===== src/rtl/seg_pkg.sv =====
// Shared constants and types for the multiplexed 7-segment display driver.
// Segment codes are active-low, ordered {g,f,e,d,c,b,a}.
package seg_pkg;

    localparam int unsigned NUM_DIGITS = 4;

    typedef logic [1:0] digit_idx_t;

    localparam logic [6:0] SEG_0    = 7'b1000000;
    localparam logic [6:0] SEG_1    = 7'b1111001;
    localparam logic [6:0] SEG_2    = 7'b0100100;
    localparam logic [6:0] SEG_3    = 7'b0110000;
    localparam logic [6:0] SEG_4    = 7'b0011001;
    localparam logic [6:0] SEG_5    = 7'b0010010;
    localparam logic [6:0] SEG_6    = 7'b0000010;
    localparam logic [6:0] SEG_7    = 7'b1111000;
    localparam logic [6:0] SEG_8    = 7'b0000000;
    localparam logic [6:0] SEG_9    = 7'b0010000;
    localparam logic [6:0] SEG_DASH = 7'b0111111;
    localparam logic [6:0] SEG_OFF  = 7'b1111111;

endpackage


===== src/rtl/bcd_to_seg.sv =====
// Combinational BCD to active-low 7-segment decoder; non-BCD codes show a dash.
module bcd_to_seg
    import seg_pkg::*;
(
    input  logic [3:0] bcd,
    output logic [6:0] seg
);

    always_comb begin
        seg = SEG_DASH;
        case (bcd)
            4'd0: seg = SEG_0;
            4'd1: seg = SEG_1;
            4'd2: seg = SEG_2;
            4'd3: seg = SEG_3;
            4'd4: seg = SEG_4;
            4'd5: seg = SEG_5;
            4'd6: seg = SEG_6;
            4'd7: seg = SEG_7;
            4'd8: seg = SEG_8;
            4'd9: seg = SEG_9;
            default: seg = SEG_DASH;
        endcase
    end

endmodule


===== src/rtl/seg_scan_mux.sv =====
// Time-multiplexed scan driver for a 4-digit active-low 7-segment display.
// Define LZ_BLANK_EN to blank leading zeros on the upper three digits.
module seg_scan_mux
    import seg_pkg::*;
#(
    parameter int unsigned DIV_CYCLES = 100000
) (
    input  logic                  clk,
    input  logic                  reset,
    input  logic [3:0]            ones,
    input  logic [3:0]            tens,
    input  logic [3:0]            hundreds,
    input  logic [3:0]            thousands,
    input  logic                  in_valid,
    output logic [NUM_DIGITS-1:0] an,
    output logic [6:0]            seg,
    output logic                  dp,
    output logic                  frame_done
);

    localparam int unsigned      CNT_W    = (DIV_CYCLES > 2) ? $clog2(DIV_CYCLES) : 1;
    localparam logic [CNT_W-1:0] CNT_LAST = CNT_W'(DIV_CYCLES - 1);

    logic [CNT_W-1:0]      cnt_q;
    digit_idx_t            idx_q;
    logic [15:0]           shadow_q;
    logic [15:0]           disp_q;
    logic                  tick;
    logic                  wrap;
    logic [3:0]            sel_bcd;
    logic [6:0]            dec_seg;
    logic [NUM_DIGITS-1:0] an_d;
    logic [6:0]            seg_d;

    assign tick = (cnt_q == CNT_LAST);
    assign wrap = tick && (idx_q == digit_idx_t'(NUM_DIGITS - 1));
    assign dp   = 1'b1;

    always_comb begin
        sel_bcd = disp_q[3:0];
        case (idx_q)
            2'd0:    sel_bcd = disp_q[3:0];
            2'd1:    sel_bcd = disp_q[7:4];
            2'd2:    sel_bcd = disp_q[11:8];
            default: sel_bcd = disp_q[15:12];
        endcase
    end

    bcd_to_seg u_bcd_to_seg (
        .bcd (sel_bcd),
        .seg (dec_seg)
    );

`ifdef LZ_BLANK_EN
    logic lead_blank;

    // A slot blanks only when it and every more significant digit are zero.
    always_comb begin
        lead_blank = 1'b0;
        case (idx_q)
            2'd3:    lead_blank = (disp_q[15:12] == 4'd0);
            2'd2:    lead_blank = (disp_q[15:8] == 8'd0);
            2'd1:    lead_blank = (disp_q[15:4] == 12'd0);
            default: lead_blank = 1'b0;
        endcase
    end
`endif

    always_comb begin
        an_d  = ~(NUM_DIGITS'(1) << idx_q);
        seg_d = dec_seg;
`ifdef LZ_BLANK_EN
        if (lead_blank) begin
            an_d  = '1;
            seg_d = SEG_OFF;
        end
`endif
    end

    // Display only reloads at frame wrap, so a lit digit never changes mid-frame.
    always_ff @(posedge clk) begin
        if (reset) begin
            cnt_q      <= '0;
            idx_q      <= '0;
            shadow_q   <= '0;
            disp_q     <= '0;
            frame_done <= 1'b0;
            an         <= '1;
            seg        <= SEG_OFF;
        end else begin
            cnt_q <= tick ? '0 : cnt_q + 1'b1;
            if (tick) begin
                idx_q <= idx_q + 1'b1;
            end
            if (in_valid) begin
                shadow_q <= {thousands, hundreds, tens, ones};
            end
            if (wrap) begin
                disp_q <= shadow_q;
            end
            frame_done <= wrap;
            an         <= an_d;
            seg        <= seg_d;
        end
    end

endmodule


===== config.mk =====
export PLATFORM = ihp-sg13g2
export DESIGN_NAME = seg_scan_mux
export DESIGN_NICKNAME = d
export VERILOG_FILES = /design/src/rtl/seg_pkg.sv /design/src/rtl/bcd_to_seg.sv /design/src/rtl/seg_scan_mux.sv
export SDC_FILE = /design/constraint.sdc
export NUM_CORES = 1
export LEC_CHECK = 0
export BUFFER_PORTS_ARGS = -buffer_cell sg13g2_buf_2
export CAP_MARGIN = 5
export CORE_MARGIN = 20
export CORE_UTILIZATION = 58
export CTS_CLUSTER_DIAMETER = 50
export CTS_CLUSTER_SIZE = 6
export DETAILED_ROUTE_END_ITERATION = 10
export GPL_ROUTABILITY_DRIVEN = 0
export PLACE_DENSITY = 0.81
export SYNTH_ARGS = -nofsm -noshare
export SYNTH_HDL_FRONTEND = slang
export SYNTH_SLANG_ARGS = --single-unit

===== constraint.sdc =====
create_clock -name clk -period 1.5 [get_ports clk]
set_input_delay 0.075 -clock clk [delete_from_list [all_inputs] [get_ports clk]]
set_output_delay 0.075 -clock clk [all_outputs]
set_load 0.01 [all_outputs]

==> results of run 1 <==
## state kept, by name, indices dropped and copies added, names as in the netlist
register	flops
seg	7
frame_done	1
an	4
cnt_q	17
disp_q	16
idx_q	2
shadow_q	16
## worst max-delay path by stage
stage	startpoint	endpoint	slack, ns	cells past startpoint
6_report	cnt_q[0]	disp_q[12]	0.12	6
5_1_grt	cnt_q[0]	disp_q[2]	0.02	6
4_1_cts	cnt_q[0]	disp_q[12]	0.11	6
3_5_place_dp	cnt_q[0]	disp_q[12]	0.14	6
3_3_place_gp	cnt_q[0]	disp_q[6]	0.24	6
2_1_floorplan	cnt_q[0]	disp_q[10]	0.37	8
## cell type report
cell class / instances / area, um^2 / share of cell area [%]
Timing Repair Buffer: 73 / 762 / 11.1
Tie cell: 64 / 464 / 6.79
Multi-Input combinational cell: 211 / 2120 / 31.0
Clock inverter: 1 / 5.44 / 0.0796
Inverter: 2 / 10.9 / 0.159
Sequential cell: 63 / 3090 / 45.1
Clock buffer: 17 / 392 / 5.73
## repair_timing
action,4_1_cts,5_1_grt
hold buffers,19,0
endpoints found under the setup margin,0,0
hold endpoints to repair,19,0
## worst max-delay path: stages (launching register included)
cell	delay [ns]
dfrbpq_1	0.22
and4_1	0.22
and2_1	0.20
and4_1	0.26
buf_2	0.19
nand2_2	0.09
a21oi_2	0.08
## power breakdown
part / total, uW / switching [uW] / internal, uW
registers: 2310 / 14.9 / 2290
logic: 135 / 66.3 / 68.6
clock network: 1240 / 433 / 802
## cells by family (layout without fill, tap and decap cells)
group,count (synthesis),in the layout
other,1,64
flip-flops,63,63
buffers and inverters,26,93
multiplexers,4,4
AO/OA/AOI/OAI,44,44
AND/OR/NAND/NOR,145,145
XOR/XNOR,18,18
## routing by layer
metal	vias up	wire (um)
Metal5	-	0
Metal4	0	118
Metal3	21	3380
Metal2	960	4430
Metal1	1240	-
## Yosys cell counts, types with 2 or more instances
library cell / count
xnor2_1: 7
nand2b_1: 25
a21oi_2: 10
nand2_1: 50
o21ai_1: 5
nor4_1: 2
nor2b_1: 2
nand2_2: 10
dfrbpq_1: 63
nor2_1: 26
buf_8: 4
buf_2: 4
xor2_1: 11
nand3_1: 8
and2_1: 5
and4_1: 6
buf_4: 4
inv_1: 2
mux4_1: 4
a21oi_1: 28
nand4_1: 4
buf_1: 11
or2_1: 3
## through the flow
step / setup slack (ns) / hold WS (ns) / total power (uW) / cells
after floorplan: 0.372 / 0.181 / 2390 / 364
after global placement: 0.237 / 0.251 / 2430 / 394
after detailed placement: 0.140 / 0.254 / 2430 / 394
after CTS: 0.113 / 0.0722 / 3700 / 431
after global routing: 0.0220 / 0.0909 / 3780 / 431
final: 0.116 / 0.0806 / 3680 / 431
==> impl_results.md, run 1 <==
- # nets final: 451
- Initial Utilization: 60.2%
- Min cycle time layout: 1.38 ns
- Mux cell area share after synthesis: 2.75%
- Drt via density: 5.15
- R2R Setup Slk: 0.12 ns
- Dominant cell type by area after synthesis: dfrbpq_1
- Endpoints failing setup: 0
- Part of the cycle the worst path needs: 92.2%
- Mapped Avg Cell Area: 18.4 um^2
- Yosys top cell area share: 55.7%
- H-tree Lvls: 4
- Clock tree buffer depth: 2
- RR Endpoint: disp_q[12]
- Leakage: 0.191 uW
- Largest net degree at the start of global routing: 17
- Final wirelength: 7920 um
- CTS Buf Count: 17
- Simple-gate portion of the synthesized area: 22.6%
- Vias in the first global route: 2275
- XOR/XNOR share of the synthesized area: 4.72%
- Status: complete, but fails checks
- Overflow left after global routing: 0
- Latest clock arrival within the worst-skew pair: 0.32 ns
- Port buffer count: 30
- Hold Path Origin: in_valid
- First-pass GRT wire length: 13200 um
- Worst setup SP type: flip-flop
- Relative slew slack: 88.0%
- Tightest Pin Transition: 0.302 ns
- Reg-to-Reg Start: cnt_q[0]
- Seq/Total Area, Yosys: 55.7%
- WL per Instance: 18.4 um
- Worst Hold End: shadow_q[13]
- Final core utilization: 74.3%
- Yosys reg bits: 63
- Fillers: 401
- Worst setup EP type: flip-flop
- Tap cells: 0
- Hold Fails Final Rpt: 0
- Crit path DAT: 1.58 ns
- Antenna diodes: 0
- Post-route antenna net violation count: 0
- Area contributors post-synth: dfrbpq_1 56%, nand2_1 6.6%, a21oi_1 4.6%, nand2b_1 4.1%, nor2_1 3.4%
- Initial antenna violation count: 0
- Yosys cell types: 30
- Main combinational cell family by area after synthesis: simple AND/OR/NAND/NOR gates
- Metal3 Track Usage GR: 9.11%
- Synthesis-to-finish area growth: 23.5%
- Reg2reg path depth: 6
- Metal2 Usage GRT: 15.9%
- DR iter-0 viols: 83
- Max-fanout violation count: 1
- Worst EP required: 1.70 ns
- TritonCTS clock tree: built
- Ports: 32
- RSZ-0062 raised after global routing: false
- CTS resizes: 0
- DIE AREA: 0.0190 mm^2
- Drt drc: 0
- Fin Clk Skew: 0.00418 ns
- Worst min path class: input port to flip-flop
- Mapped Area: 0.00554 mm^2
- Root buf cell: buf_4
- Compound-Gate Fraction of Synth Area: 8.25%
- Core box area: 0.00921 mm^2
- Setup CP Type: flip-flop to flip-flop
- Share of cells above drive strength 1: 16.5%
- Maximum vdd ir drop: 5.23 mV
- Slew Viols, Final: 0
- GR peak layer: Metal2
- HPWL Detailed: 5940 um
- Die width: 138 um
- Post-DP Area: 0.00613 mm^2
- Grt Metal4 use: 0.0736%
- TritonCTS Sinks: 63
- Highest clock rate: 723 MHz
- Max-cap violations: 0
- Failing checks: fanout limit
- CP Max Fanout: 8
- Yosys warning total: 1
- Finished Cell Area: 0.00684 mm^2
- Power Density: 538 mW/mm^2
- Most common cell after layout, fill and taps aside: tiehi
- Most frequent cells in the layout: 64 x tiehi, 63 x dfrbpq_1, 50 x nand2_1
- Setup bufs post-CTS: 0
- Min-Delay Path Depth: 4
- Global Route Usage Sum: 6.06%
- DRT Pass-1 Iters: 4
- Post-Syn Instances: 301
- Die height: 138 um
- Ys flop type: dfrbpq_1
- Row count: 25
- Via Count: 2221
- Reg clk slew, reported paths: 0.03 ns
- Final TNS setup: 0 ns
Note: power is estimated with default switching activity, not from simulation.
==> inputs of run 2 (changes only) <==
CORE_ASPECT_RATIO = 0.75   (was not set)
GPL_TIMING_DRIVEN = 0   (was not set)
==> run 2 against run 1 <==
  * The flow still finishes with violations (fanout limit)
  * Maximum frequency is 0.61% lower
  * Core utilization grew 5.3 points
  * Clock skew grew 0.0012 ns
  * Largest cell class unchanged
==> impl_results.md, run 2 (same netlist as run 1, synthesis figures left out) <==
- Setup bufs post-CTS: 0
- Most frequent cells in the layout: 64 x tiehi, 63 x dfrbpq_1, 50 x nand2_1
- # nets final: 466
- Final TNS setup: 0 ns
- Worst min path class: input port to flip-flop
- Share of cells above drive strength 1: 19.3%
- Fin Clk Skew: 0.00537 ns
- TritonCTS clock tree: built
- Slew Viols, Final: 0
- Grt Metal4 use: 0.0481%
- Min cycle time layout: 1.39 ns
- Synthesis-to-finish area growth: 28.1%
- Hold Path Origin: in_valid
- DP Cell Count: 410
- Worst setup SP type: flip-flop
- TritonCTS Sinks: 63
- Overflow left after global routing: 0
- Reg clk slew, reported paths: 0.03 ns
- Initial Utilization: 62.1%
- Port buffer count: 29
- Power Density: 521 mW/mm^2
- Via Count: 2293
- Worst setup EP type: flip-flop
- DRT Pass-1 Iters: 4
- Hold WS: 0.00787 ns
- Largest regs: cnt_q x17, disp_q x16, shadow_q x16
- Max-cap violations: 0
- Failing checks: fanout limit
- Biggest register: cnt_q
- Global Route Usage Sum: 6.77%
- Reg2reg path depth: 10
- Metal3 Track Usage GR: 11.1%
- DRT Metal2 WL: 4760 um
- Drt drc: 0
- Die width: 153 um
- Maximum vdd ir drop: 4.88 mV
- CTS Buf Count: 17
- Antenna diodes: 0
- R2R Setup Slk: 0.11 ns
- WL per Instance: 20.4 um
- First-pass GRT wire length: 14500 um
- Metal2 Usage GRT: 16.6%
- HPWL Detailed: 6790 um
- Drt via density: 5.14
- Vias in the first global route: 2408
- Crit path DAT: 1.59 ns
- Ports: 32
- Largest net degree at the start of global routing: 17
- Row count: 21
- Clock tree buffer depth: 2
- GR peak layer: Metal2
- RSZ-0062 raised after global routing: false
- Min-Delay Path Depth: 3
- Post-route antenna net violation count: 0
- CP Max Fanout: 8
- Die height: 125 um
- Worst EP required: 1.70 ns
- Leakage: 0.163 uW
- Part of the cycle the worst path needs: 92.8%
- RR Endpoint: disp_q[14]
- Initial antenna violation count: 0
- Tightest Pin Transition: 0.251 ns
- Core box area: 0.00892 mm^2
- DIE AREA: 0.0190 mm^2
- Tap cells: 0
- Latest clock arrival within the worst-skew pair: 0.33 ns
- Reg-to-Reg Start: idx_q[0]
- Setup CP Type: flip-flop to flip-flop
- Max reg flops: 17
- Routed wl Metal4: 220 um
- Metal3 Wirelength: 4130 um
- Status: complete, but fails checks
- CP Launch Point: idx_q[0]
- Final wirelength: 9100 um
- Endpoints failing setup: 0
- Most common cell after layout, fill and taps aside: tiehi
- Max-fanout violation count: 1
- H-tree Lvls: 4
- Hold Fails Final Rpt: 0
- DR iter-0 viols: 87
- Relative slew slack: 90.0%
- Root buf cell: buf_4
- Worst Hold End: shadow_q[10]
- Final cell count without fillers: 446
- Highest clock rate: 718 MHz
-- run 2: cell types whose count changed in the layout (fill, tap and decap cells not counted), sizes merged --
cell         delta
dlygate4sd3     -1
buf            +16
-- run 2: worst max-delay path, stage by stage (launching register included) --
cell and delay, ns:
dfrbpq_1 0.17, buf_2 0.12, buf_4 0.12, buf_2 0.13, and2_1 0.12, and4_1 0.16, buf_8 0.10, buf_16 0.07
buf_4 0.13, nand2_2 0.07, a21oi_2 0.07
-- run 2: per-layer routing --
| metal | part of all wire [%] | vias to the layer above |
|---|---|---|
| Metal5 | 0 | - |
| Metal2 | 52 | 970 |
| Metal3 | 45 | 51 |
| Metal1 | - | 1272 |
| Metal4 | 2.4 | 0 |
-- run 2: cell type report --
cell class	instances	area, um^2
fillers	347	1820
flip-flops and latches	63	3090
multi-input cells	211	2120
tie cells	64	464
inverters	2	10.9
clock inverters	1	5.44
repair buffers	64	702
plain buffers	24	314
clock buffers	17	392
-- run 2: worst max path at each step --
| stage | end | cells past startpoint | slack, ns |
|---|---|---|---|
| after floorplan | disp_q[10] | 8 | 0.37 |
| after global placement | disp_q[12] | 8 | 0.29 |
| after detailed placement | disp_q[6] | 10 | -0.09 |
| after CTS | cnt_q[14] | 10 | 0.009 |
| after global routing | disp_q[14] | 10 | 0.02 |
| final | disp_q[14] | 10 | 0.11 |
-- run 2: through the flow --
stage               total power [uW]  worst slack, ns  cell area [um^2]  util [%]
finish                          3690            0.108              7100      79.6
CTS                             3710          0.00881              7080      79.4
global placement                2430            0.294              6260      70.2
global route                    3790           0.0178              7100      79.6
floorplan                       2390            0.372              6000         -
detailed placement              2440          -0.0892              6380      71.6
-- run 2: repair_timing --
item                                    in CTS  in global routing
hold endpoints to repair                    17                  0
endpoints found under the setup margin       8                 18
pin swaps                                    0                  0
gates resized for setup                      2                  6
hold buffers                                18                  0
-- run 2: power by group --
group,internal [uW],switching (uW),total [uW]
clock,803,436,1240
combinational,74.0,72.2,146
sequential,2290,14.8,2310
total,3170,523,3690
==> inputs of run 3 (changes only) <==
ABC_AREA = 1   (was not set)
CORE_UTILIZATION = 57   (was 58)
CTS_CLUSTER_DIAMETER = 120   (was 50)
==> run 3 against run 2 <==
  * The flow finishes with violations (fanout limit, setup timing)
  * Clock skew shrank 0.0021 ns
  * Wire length grew 4.9%
  * First-iteration DRC count is 69% higher
  * Sequential power about the same
  * Die area fell by 6.0%
  * Non-clock buffer count is 3 lower
  * Via count rose by 4.6%
  * Clock power about the same
  * Critical path type unchanged
  * Largest cell class unchanged
==> impl_results.md, run 3 <==
- Status: complete, but fails checks
- Failing checks: fanout limit, setup timing
- DIE AREA: 0.0179 mm^2
- Most frequent cells in the layout: 64 x tiehi, 61 x dfrbpq_1, 55 x inv_1
- Overflow left after global routing: 0
- RSZ-0062 raised after global routing: true
- Relative slew slack: 89.2%
- Yosys cell types: 22
- Post-DP Area: 0.00579 mm^2
- Die width: 148 um
- Max-fanout violation count: 1
- Tightest Pin Transition: 0.272 ns
- Antenna diodes: 0
- Seq/Total Area, Yosys: 61.9%
- Crit path max-delay family: simple AND/OR/NAND/NOR gates
- DRT Pass-1 Iters: 4
- Sequential share of power: 62.2%
- CTS Buf Count: 17
- P_int: 3170 uW
- Finished Cell Area: 0.00663 mm^2
- Yosys warning total: 1
- Routed wl Metal4: 357 um
- Setup CP Type: flip-flop to flip-flop
- Drt via density: 5.31
- Endpoints failing setup: 1
- Most common cell after layout, fill and taps aside: tiehi
- Dominant cell type by area after synthesis: dfrbpq_1
- Slack of the critical path: -0.00803 ns
- Vias in the first global route: 2362
- H-tree Lvls: 4
- DR iter-0 viols: 147
- Global Route Usage Sum: 7.25%
- Clock tree buffer depth: 2
- Clock network fraction of total power: 33.9%
- Initial antenna violation count: 0
- WL per Instance: 21.1 um
- Critical path cell sequence: nand2_2, nor3_2, inv_1, nor4_2, nand2_2, inv_1, nand2_2, buf_2, buf_4, o21ai_1, a21oi_1
- Metal3 Wirelength: 4180 um
- Most common cell in the netlist: dfrbpq_1
- WP buf/inv: 4
- Hold WS: 0.0204 ns
- # nets final: 472
- First-pass GRT wire length: 14200 um
- Leakage: 0.140 uW
- Largest regs: cnt_q x17, disp_q x16, shadow_q x16
- CP max-delay cell: dfrbpq_2
- Port buffer count: 29
- Worst setup SP type: flip-flop
- Maximum vdd ir drop: 5.42 mV
- Min cycle time layout: 1.51 ns
- Drt drc: 0
- TritonCTS Sinks: 63
- Mapped Area: 0.00499 mm^2
- Latest clock arrival within the worst-skew pair: 0.33 ns
- Reg clk slew, reported paths: 0.03 ns
- HPWL Detailed: 6370 um
- Yosys top cell area share: 61.9%
- Initial Utilization: 61.4%
- CP most frequent cell: nand2_2
- Fin Clk Skew: 0.00322 ns
- Highest clock rate: 663 MHz
- Ys flop type: dfrbpq_1
- Mapped Avg Cell Area: 16.7 um^2
- Sw Ratio: 14.9%
- Largest net degree at the start of global routing: 17
- Core box area: 0.00813 mm^2
- Psw: 555 uW
- Tap cells: 0
- Worst EP required: 1.70 ns
- Max reg flops: 17
- Slew Viols, Final: 0
- Synthesis-to-finish area growth: 33.0%
- Commonest cells post-synth: 63 x dfrbpq_1, 54 x inv_1, 39 x a21oi_1, 38 x o21ai_1, 23 x nor2_1
- Area contributors post-synth: dfrbpq_1 62%, a21oi_1 7.1%, o21ai_1 6.9%, inv_1 5.9%, nor2_1 3.3%
- Part of the cycle the worst path needs: 101%
- Biggest register: cnt_q
- Post-route antenna net violation count: 0
- Ports: 32
- Power Density: 561 mW/mm^2
- CP Max Fanout: 8
- Worst min path class: input port to flip-flop
- Share of cells above drive strength 1: 14.6%
- Yosys reg bits: 63
- Root buf cell: buf_4
- Crit path DAT: 1.71 ns
- TritonCTS clock tree: built
- CP max stage delay: 0.20 ns
- Die height: 121 um
- Max-cap violations: 0
- Comb pwr share: 3.9%
- DRT Metal2 WL: 5010 um
- Final wirelength: 9550 um
- Row count: 20
- Hold Fails Final Rpt: 0
- Worst setup EP type: flip-flop
- Post-Syn Instances: 299
- Via Count: 2399
==> run 3: cell type report <==
type	instances	area, um^2
Buffer	13	98.0
Tie cell	64	464
Multi-Input combinational cell	168	1540
Fill cell	308	1500
Inverter	54	294
Timing Repair Buffer	72	751
Clock inverter	1	5.44
Clock buffer	17	392
Sequential cell	63	3090
==> run 3: final timing paths <==
kind / startpoint / slack, ns / cells after the start / endpoint
worst min register to register: cnt_q[0] / 0.28 / 1 / cnt_q[0]
worst max register to register: cnt_q[0] / -0.008 / 11 / disp_q[12]
worst min-delay path: in_valid / 0.02 / 3 / shadow_q[11]
worst max-delay path: cnt_q[0] / -0.008 / 11 / disp_q[12]
==> run 3: kinds of logic (layout without fill, tap and decap cells) <==
family,after synthesis,in the layout,synth area share [%]
AND/OR/NAND/NOR,84,84,14.6
flip-flops,63,63,61.9
buffers and inverters,67,157,7.79
other,1,64,0.146
AO/OA/AOI/OAI,84,84,15.6
==> run 3: what timing repair did <==
action / in CTS / in global routing
hold buffers: 17 / 0
gates resized for setup: 3 / 13
endpoints found under the hold margin: 19 / 0
pin swaps: 5 / 9
setup endpoints to repair: 24 / 25
setup buffers: 12 / 4
==> run 3: tightest hold or removal path: stages <==
cell and delay [ns]:
buf_1 0.09, o21ai_1 0.12, a21oi_1 0.03
==> run 3: power by group through the flow <==
stage               combinational [uW]  clock (uW)  sequential [uW]
floorplan                         63.3           0             2330
detailed placement                 109           0             2330
CTS                                137        1270             2310
global route                       162        1330             2310
global placement                   100           0             2330
finish                             146        1260             2310
==> run 3: stage by stage <==
stage          utilization (%)  std cells  setup slack (ns)  power, uW  TNS [ns]
2_1_floorplan                -        362             0.169       2390         0
3_5_place_dp              71.2        402            -0.146       2440     -1.50
4_1_cts                   80.7        449           0.00359       3720         0
3_3_place_gp              70.2        391           -0.0334       2430   -0.0752
5_1_grt                   81.6        452           -0.0939       3800    -0.573
6_report                  81.6        452          -0.00803       3720  -0.00803
==> run 3: layer usage <==
metal	global-route usage (%)	up-vias	share of wire, %
Metal3	11.7	71	44
Metal5	0	-	0
Metal2	18.2	1061	52
Metal4	0	0	3.7
Metal1	-	1267	-
